File: src/rtl/mux_skid_stage.sv
// N:1 channel select feeding a 2-entry skid buffer with valid/ready handshake.
// The main entry drives the outputs, and the skid entry absorbs one word of back-pressure.
//
// Ports:
//   clk, rst            rising-edge clock; synchronous active-high reset
//   in_data [N*WIDTH]   channel k at bits [k*WIDTH +: WIDTH]
//   sel                 channel index, sampled on accept
//   in_valid/in_ready   upstream handshake (in_ready is a register)
//   flush               drop all buffered entries
//   out_data/out_err    head entry data and out-of-range-select flag
//   out_valid/out_ready downstream handshake
module mux_skid_stage #(
    parameter int WIDTH = 32,
    parameter int N     = 2,
    localparam int SELW = $clog2(N)
) (
    input  logic               clk,
    input  logic               rst,
    input  logic [N*WIDTH-1:0] in_data,
    input  logic [SELW-1:0]    sel,
    input  logic               in_valid,
    output logic               in_ready,
    input  logic               flush,
    output logic [WIDTH-1:0]   out_data,
    output logic               out_err,
    output logic               out_valid,
    input  logic               out_ready
);

    logic [WIDTH-1:0] skid_data;
    logic             skid_err;
    logic             skid_valid;

    logic [WIDTH-1:0] pick_data;
    logic             pick_err;
    logic             accept;
    logic             pop;

    // Select is widened by one bit so that the comparison with N cannot wrap.
    always_comb begin
        pick_err  = ({1'b0, sel} >= (SELW+1)'(N));
        pick_data = '0;
        if (!pick_err)
            pick_data = in_data[sel*WIDTH +: WIDTH];
    end

    assign accept = in_valid & in_ready;
    assign pop    = out_valid & out_ready;

    always_ff @(posedge clk) begin
        if (rst) begin
            out_valid  <= 1'b0;
            out_data   <= '0;
            out_err    <= 1'b0;
            skid_valid <= 1'b0;
            skid_data  <= '0;
            skid_err   <= 1'b0;
            in_ready   <= 1'b1;
        end else if (flush) begin
            out_valid  <= 1'b0;
            skid_valid <= 1'b0;
            in_ready   <= 1'b1;
        end else if (skid_valid) begin
            // in_ready is low here, so no accept can collide with the refill.
            if (pop) begin
                out_data   <= skid_data;
                out_err    <= skid_err;
                skid_valid <= 1'b0;
                in_ready   <= 1'b1;
            end
        end else if (!out_valid || pop) begin
            out_valid <= accept;
            if (accept) begin
                out_data <= pick_data;
                out_err  <= pick_err;
            end
        end else if (accept) begin
            skid_data  <= pick_data;
            skid_err   <= pick_err;
            skid_valid <= 1'b1;
            in_ready   <= 1'b0;
        end
    end

endmodule
File: config.mk
export PLATFORM = ihp-sg13g2
export DESIGN_NAME = mux_skid_stage
export DESIGN_NICKNAME = d
export VERILOG_FILES = /design/src/rtl/mux_skid_stage.sv
export SDC_FILE = /design/constraint.sdc
export NUM_CORES = 1
export LEC_CHECK = 0
export BUFFER_PORTS_ARGS = -buffer_cell sg13g2_buf_2
export CAP_MARGIN = 5
export CORE_MARGIN = 20
export CORE_UTILIZATION = 54
export DETAILED_ROUTE_END_ITERATION = 8
export PLACE_DENSITY = 0.85
export SETUP_SLACK_MARGIN = 0.2
export SYNTH_ARGS = -nofsm -noshare
export SYNTH_HDL_FRONTEND = slang
export SYNTH_SLANG_ARGS = --single-unit
File: constraint.sdc
create_clock -name clk -period 1.5 [get_ports clk]
set_input_delay 0.3 -clock clk [delete_from_list [all_inputs] [get_ports clk]]
set_output_delay 0.3 -clock clk [all_outputs]
set_load 0.03 [all_outputs]
==> results.ini, run 1 <==
[power]
p_total_mw=4.27
powerDensity_nw_per_um2=485
p_leak_nw=243
vdd_ir_drop_max_mv=4.48

[cells_and_area]
drive_above_1_share_pct=29.3
n_fill_cell=502
diodes=0
area.growth.synth_to_final_pct=31.2
ff_latch_area_um2=3290
nets=652
fin_util_pct=75.1
multi_input_area_um2=3120

[yosys]
syn_inst=372
seq_area_frac_synth_pct=48.9
synth.most_common_cell=dfrbpq_1
synthTopCellsByArea=dfrbpq_1, mux2_1, nor3_2
synth_area_um2=6720
avgSynthCellArea_um2=18.1
ys_ff_latch=67
yosysTopAreaCell=dfrbpq_1
yosysTopAreaCellShare_pct=48.9
yosysWarnings=1
ys_types=21
ys.flop_type=dfrbpq_1
netlist_top_cells_count=dfrbpq_1, nor2_1, mux2_1, a21oi_1, nand2_1

[min_path]
holdCritPathClass=input port to register
holdPathEnd=skid_valid
min-delay-start=out_ready
hold_depth=2

[die]
start_util_pct=57.2
dieHeight_um=152
ios=105
n_tap_cell=0
fp.dieW_um=152
fp-row-count=28
fp.dieArea_um2=23000
coreArea_um2=11700

[timing]
fin_worst_skew_ns=0.00366
setup_violations=0
relSlewSlack_pct=90.5
fin_crit_ns=1.23
final.setup.tns_ns=0
finalHoldViolations=0
drv_fanout=1
rsz0062_at_grt=no
slew_viol_final=0
worst_slew_pin_slew_ns=0.238
clock.fmax_mhz=813
period_share_pct=82.0

[clocking]
cts_made_buffers=17
cts_buffer_depth=2
clk_pin_slew_ns=0.03
cts.sinks=67
tritoncts=built
postCtsHoldBufs=0
clock_latency_ns=0.33
cts_max_level=4
clockRootBuffer=buf_4

[setup_path]
cp_max_fo=8
startpoint=skid_valid
regToRegSetupSlack_ns=0.27
crit_arrival_ns=1.43
critPathKind=register to register
crit_path_max_incr_delay_ns=0.22
cp_cell_sequence=nand3b_1 > a221oi_1 > buf_4 > buf_8 > buf_2 > nand2_1 > a21oi_1
cp-start-kind=register
r2r_start=skid_valid
reg2reg_to=out_data[1]
cp_top_family=buffers and inverters
required_ns=1.70
ff2ff_path_depth=7
end_kind=register
crit_path_top_delay_cell=dfrbpq_2
cp.buffers_inverters=3

[grt]
track_usage_pct=8.03
grt_overflow=0
grt_pass1_vias=3204
grt_max_degree=17
grt_pass1_wl_um=21000
antenna_found_initial=0

[detailed_routing]
post_drt_wl_per_cell_um=22.9
drt_iter0_markers=251
wl_um=13600
vias_per_cell=5.17
vias=3066
drtPass1Iterations=4
antenna_left=0
drc=0

[placement]
io_buffers=103
gp_congestion=0.546
hpwl_um=11000

[status]
status=complete, but fails checks
violations=fanout limit

[flow_run]
drv_cap=0

[through the flow]
stage               setup WS, ns  hold WS, ns  area [um^2]  cells
global route               0.191        0.134         8810    593
detailed placement         0.103        0.290         8280    556
CTS                        0.225        0.143         8760    588
global placement           0.199        0.288         8280    556
floorplan                  0.344        0.290         7190    438
finish                     0.271        0.152         8810    593
[state kept, by name, indices dropped and copies added (netlist names)]
register    cells
in_ready        1
out_data       32
skid_valid      1
out_valid       1
skid_data      32
[what timing repair did]
| action | 4_1_cts | 5_1_grt |
|---|---|---|
| pin swaps | 1 | 4 |
| resized for setup | 1 | 9 |
| endpoints found under the setup margin | 1 | 41 |
| setup buffers | 2 | 5 |
[worst max path at each step]
stage,to,cells after the start,slack (ns)
2_1_floorplan,skid_data[21],5,0.34
3_3_place_gp,out_data[1],8,0.20
3_5_place_dp,out_data[1],8,0.10
4_1_cts,out_data[28],6,0.23
5_1_grt,out_data[1],7,0.19
6_report,out_data[1],7,0.27
[area by class of cell]
type	count	share of cell area (%)
clock buffers	17	4.45
flip-flops and latches	67	37.3
repair buffers	154	16.3
tie cells	68	5.60
clock inverters	13	0.803
multi-input cells	271	35.4
inverters	3	0.185
[cell usage in the layout, fill, tap and decap left out, drive strengths merged]
cell,n
a21oi,35
mux2,64
buf,171
a221oi,2
nand2,33
nor3,32
nor4,1
inv,16
o21ai,2
nor2,65
dfrbpq,67
tiehi,67
or4,1
or2,1
nand3,1
tielo,1
nand3b,2
nand2b,32
[metal layers]
metal   up-vias  global-route usage [%]  wire length (um)
Metal1     1665                       -                 -
Metal2     1314                    21.9              7540
Metal3       87                    11.5              5530
Metal4        0                       0               511
Metal5        -                       0                 0
[kinds of logic after synthesis]
| logic type | after synthesis | share of synthesized area [%] |
|---|---|---|
| mux | 64 | 17.3 |
| buf+inv | 32 | 4.49 |
| compound gates | 39 | 5.43 |
| other cells | 2 | 0.216 |
| flops | 67 | 48.9 |
| simple gates | 168 | 23.7 |
[power by group]
group	internal (mW)	switching, mW	total [mW]
logic	0.214	0.215	0.429
clock network	0.828	0.507	1.33
registers	2.49	0.0199	2.51
[worst register-to-register path, stage by stage (launching register included)]
cell      delay [ns]
dfrbpq_2        0.22
nand3b_1        0.16
a221oi_1        0.21
buf_4           0.17
buf_8           0.08
buf_2           0.10
nand2_1         0.08
a21oi_1         0.09
No activity file was read; power rests on OpenSTA's default activity.
==> inputs of run 2 (changes only) <==
--- a/config.mk
+++ b/config.mk
@@ -5,12 +5,13 @@
 export SDC_FILE = /design/constraint.sdc
 export NUM_CORES = 1
 export LEC_CHECK = 0
+export ABC_AREA = 1
 export BUFFER_PORTS_ARGS = -buffer_cell sg13g2_buf_2
 export CAP_MARGIN = 5
 export CORE_MARGIN = 20
-export CORE_UTILIZATION = 54
+export CORE_UTILIZATION = 56
 export DETAILED_ROUTE_END_ITERATION = 8
-export PLACE_DENSITY = 0.85
+export PLACE_DENSITY = 0.86
 export SETUP_SLACK_MARGIN = 0.2
 export SYNTH_ARGS = -nofsm -noshare
 export SYNTH_HDL_FRONTEND = slang
==> constraint.sdc (replaced) <==
create_clock -name clk -period 1.2 [get_ports clk]
set_input_delay 0.24 -clock clk [delete_from_list [all_inputs] [get_ports clk]]
set_output_delay 0.24 -clock clk [all_outputs]
set_load 0.03 [all_outputs]
==> results.ini, run 2 <==
[timing]
fin_worst_skew_ns=0.00472
fin_crit_ns=1.09
finalHoldViolations=0
relSlewSlack_pct=92.5
period_share_pct=90.6
worst_slew_pin_slew_ns=0.189
clock.fmax_mhz=920
setup_violations=0
slew_viol_final=0
rsz0062_at_grt=yes
drv_fanout=1
final.setup.tns_ns=0

[cells_and_area]
final_cell_mix=nand2_1, buf_2, inv_1
multi_input_area_um2=3560
drive_above_1_share_pct=24.2
reg_top3=out_data (32), skid_data (32)
nets=951
final_area_um2=10600
diodes=0
n_fill_cell=544
area.growth.synth_to_final_pct=35.2
ff_latch_area_um2=3290
layout_commonest_cell=nand2_1
fin_util_pct=79.2

[flow_run]
drv_cap=0

[min_path]
min-delay-start=rst
holdPathEnd=out_data[1]
holdCritPathClass=input port to register
hold_depth=4

[die]
ios=105
start_util_pct=58.6
fp-row-count=30
coreArea_um2=13300
dieHeight_um=158
fp.dieW_um=158
n_tap_cell=0
fp.dieArea_um2=25000

[yosys]
synthTopCellsByArea=dfrbpq_1, nand2_1, a21oi_1
avgSynthCellArea_um2=12.0
yosysTopAreaCellShare_pct=42.0
ys_ff_latch=67
yosysWarnings=1
yosysTopAreaCell=dfrbpq_1
netlist_top_cells_count=nand2_1, inv_1, dfrbpq_1, a21oi_1, nand3_1
synth_area_um2=7810
ys_types=20
seq_area_frac_synth_pct=42.0
synth.most_common_cell=nand2_1
syn_inst=651
ys.flop_type=dfrbpq_1

[placement]
dpl-instance-area_um2=9390
gp_congestion=0.490
io_buffers=103
hpwl_um=13800

[clocking]
cts_made_buffers=17
clock_latency_ns=0.33
postCtsHoldBufs=0
tritoncts=built
clk_pin_slew_ns=0.03
cts_max_level=4
cts.sinks=67
cts_buffer_depth=2
clockRootBuffer=buf_4

[detailed_routing]
drt_iter0_markers=366
drtPass1Iterations=5
wl_um=19400
antenna_left=0
vias_per_cell=5.41
drc=0
post_drt_wl_per_cell_um=21.7
vias=4829

[grt]
track_usage_pct=9.77
grt_pass1_wl_um=27800
antenna_found_initial=0
grt_pass1_vias=4316
grt_max_degree=17
grt_overflow=0

[setup_path]
required_ns=1.41
ff2ff_path_depth=9
r2r_start=skid_valid
crit_arrival_ns=1.30
reg2reg_to=out_data[6]
regToRegSetupSlack_ns=0.11
critPathKind=register to register
end_kind=register
cp_max_fo=7
cp-start-kind=register

[power]
p_leak_nw=259
powerDensity_nw_per_um2=534
vdd_ir_drop_max_mv=10.7
p_total_mw=5.64

[status]
status=complete, but fails checks
violations=fanout limit

-- run 2: changes by cell type after synthesis, sizes merged, moves of 31 or more --
cell | previous run | this run
a21oi | 35 | 66
inv | 3 | 103
mux2 | 64 | 0
nand2 | 33 | 266
nand2b | 32 | 0
nand3 | 1 | 35
nor2 | 65 | 34
nor2b | 0 | 33
nor3 | 32 | 1
-- run 2: repair_timing --
action	CTS	global route
endpoints found under the hold margin	0	0
setup endpoints to repair	64	65
pin swaps	9	7
setup buffers	11	5
resized for setup	46	54
-- run 2: power by group --
part / switching, mW / internal (mW)
clock: 0.672 / 1.04
combinational: 0.437 / 0.342
sequential: 0.0302 / 3.12
-- run 2: cells by family after synthesis --
family	count (synthesis)	synth area share, %
other cells	2	0.186
flops	67	42.0
compound gates	67	7.78
simple gates	370	36.2
buf+inv	145	13.8
-- run 2: layer usage --
| layer | part of all wire [%] | vias up | wire length (um) | global-route usage, % |
|---|---|---|---|---|
| Metal1 | - | 2402 | - | - |
| Metal2 | 56 | 2164 | 10800 | 27.3 |
| Metal3 | 37 | 261 | 7100 | 13.4 |
| Metal4 | 7.6 | 2 | 1480 | 0.0742 |
| Metal5 | 0.11 | - | 22 | 0 |
-- run 2: critical path, cell delays in order (launching register included) --
cell and delay [ns]:
dfrbpq_2 0.24, nand3_1 0.13, nand2_1 0.07, nand2_2 0.09, buf_8 0.11, buf_16 0.08
buf_1 0.08, nand2_1 0.06, nand2_2 0.06, nor2b_2 0.05
-- run 2: cell type report --
type / instances / area share, %
Clock buffer: 17 / 3.71
Clock inverter: 13 / 0.670
Inverter: 103 / 5.46
Multi-Input combinational cell: 437 / 33.7
Sequential cell: 67 / 31.1
Tie cell: 68 / 4.67
Timing Repair Buffer: 187 / 20.7
-- run 2: worst max path at each step --
stage,end,slack (ns),depth (start not counted),startpoint
after floorplan,out_data[0],0.24,7,in_ready
after detailed placement,out_data[19],0.001,7,skid_valid
final,out_data[6],0.11,9,skid_valid
after global routing,out_data[6],0.04,9,skid_valid
after global placement,out_data[6],0.03,8,in_valid
after CTS,out_data[3],0.16,7,skid_valid
-- run 2: stage by stage --
stage	cells	hold WS [ns]	worst slack, ns
after floorplan	717	0.266	0.236
after global placement	846	0.275	0.0335
after detailed placement	846	0.278	0.00129
after CTS	887	0.160	0.164
after global routing	892	0.171	0.0356
final	892	0.181	0.113
==> inputs of run 3 (changes only) <==
--- a/config.mk
+++ b/config.mk
@@ -12,6 +12,7 @@
 export CORE_UTILIZATION = 56
 export DETAILED_ROUTE_END_ITERATION = 8
 export PLACE_DENSITY = 0.86
+export REMOVE_ABC_BUFFERS = 1
 export SETUP_SLACK_MARGIN = 0.2
 export SYNTH_ARGS = -nofsm -noshare
 export SYNTH_HDL_FRONTEND = slang
==> constraint.sdc (replaced) <==
create_clock -name clk -period 1.2 [get_ports clk]
set_input_delay 0.24 -clock clk [delete_from_list [all_inputs] [get_ports clk]]
set_output_delay 0.24 -clock clk [all_outputs]
set_load 0.01 [all_outputs]
==> results.ini, run 3 (synthesis gave the netlist of run 2 again) <==
[status]
status=complete, but fails checks
violations=fanout limit

[cells_and_area]
fin_util_pct=80.7
final_area_um2=10800
final_cell_mix=nand2_1, buf_2, inv_1
layout_commonest_cell=nand2_1
nets=962
ff_latch_area_um2=3290
multi_input_area_um2=3570
area.growth.synth_to_final_pct=37.8
n_fill_cell=557
diodes=0
reg_top3=out_data (32), skid_data (32)
drive_above_1_share_pct=23.3

[grt]
grt_pass1_wl_um=26700
grt_overflow=0
antenna_found_initial=0
grt_max_degree=17
grt_pass1_vias=4221
track_usage_pct=9.44

[timing]
finalHoldViolations=0
worst_slew_pin_slew_ns=0.200
drv_fanout=1
fin_worst_skew_ns=0.00827
rsz0062_at_grt=yes
hold_ws_ns=0.192
slew_viol_final=0
setup_violations=0
clock.fmax_mhz=888
fin_ws_ns=0.0735
period_share_pct=93.9
relSlewSlack_pct=92.0
fin_crit_ns=1.13

[placement]
gp_congestion=0.551
dpl_worst_slack_ns=-0.114
dpl-instance-area_um2=9280
io_buffers=103
hpwl_um=13500

[setup_path]
cp_max_fo=6
cp.buffers_inverters=5
required_ns=1.42
crit_arrival_ns=1.35
critical_path.most_common_cell=buf_8
cp_cell_sequence=inv_8 > nand3_1 > nor2_2 > buf_2 > buf_8 > buf_8 > buf_8 > nand3_1 > nand2_1 > nor2_1
end_kind=register
regToRegSetupSlack_ns=0.07
critPathKind=register to register
cp-start-kind=register
cp_top_family=simple AND/OR/NAND/NOR gates
crit_path_top_delay_cell=dfrbpq_2
crit_path_max_incr_delay_ns=0.23

[die]
start_util_pct=58.6
dieHeight_um=158
n_tap_cell=0
fp.dieW_um=158
fp.dieArea_um2=25000
coreArea_um2=13300
ios=105
fp-row-count=30

[detailed_routing]
drtPass1Iterations=5
wl_metal4_um=2030
metal3_length_um=8160
drc=0
post_drt_wl_per_cell_um=23.1
wl_um=20800
antenna_left=0
vias=5009
wl_metal2_um=10600
vias_per_cell=5.55
drt_iter0_markers=491

[power]
powerDensity_nw_per_um2=521
p_leak_nw=250
vdd_ir_drop_max_mv=11.6

[clocking]
clk_pin_slew_ns=0.04
tritoncts=built
cts_max_level=4
cts.sinks=67
clock_latency_ns=0.34
postCtsHoldBufs=0
clockRootBuffer=buf_4
cts_buffer_depth=2
cts_made_buffers=17

[flow_run]
drv_cap=0

[min_path]
holdCritPathClass=input port to register

==> run 3: cell type report <==
class	count	area share, %
tie	68	4.59
multi-input combinational	437	33.2
inverter	103	5.36
clock buffer	17	3.64
sequential	67	30.5
clock inverter	13	0.658
timing repair buffer	198	22.0
==> run 3: worst register-to-register path, stage by stage (launching register included) <==
cell	delay [ns]
dfrbpq_2	0.23
inv_8	0.04
nand3_1	0.10
nor2_2	0.11
buf_2	0.11
buf_8	0.09
buf_8	0.08
buf_8	0.06
nand3_1	0.06
nand2_1	0.07
nor2_1	0.06
==> run 3: final timing paths <==
| check | to | start | cells after the start |
|---|---|---|---|
| setup / recovery | skid_data[28] | skid_valid | 10 |
| hold / removal | out_valid | in_valid | 4 |
| setup reg to reg | skid_data[28] | skid_valid | 10 |
| hold reg to reg | skid_data[23] | skid_data[23] | 2 |
==> run 3: per-stage QoR <==
stage | total power, mW | std cells | setup TNS, ns
floorplan | 3.49 | 675 | -32.76
global placement | 3.73 | 848 | 0
detailed placement | 3.75 | 849 | -0.420
CTS | 5.48 | 896 | 0
global route | 5.78 | 903 | 0
finish | 5.60 | 903 | 0
==> run 3: timing repair <==
item | in CTS | in global routing
setup buffers | 17 | 7
setup endpoints to repair | 62 | 65
gates resized for setup | 43 | 75
pin swaps | 7 | 10
==> run 3: where the power goes <==
part           switching [mW]  internal, mW
Clock                   0.685          1.04
Sequential             0.0298          3.12
Combinational           0.393         0.333
Total                    1.11          4.49
==> run 3: metal layers <==
metal	global-route usage [%]	share of wire, %	up-vias
Metal5	0	0.0096	-
Metal2	25.3	51	2243
Metal3	13.8	39	335
Metal1	-	-	2429
Metal4	0	9.7	2
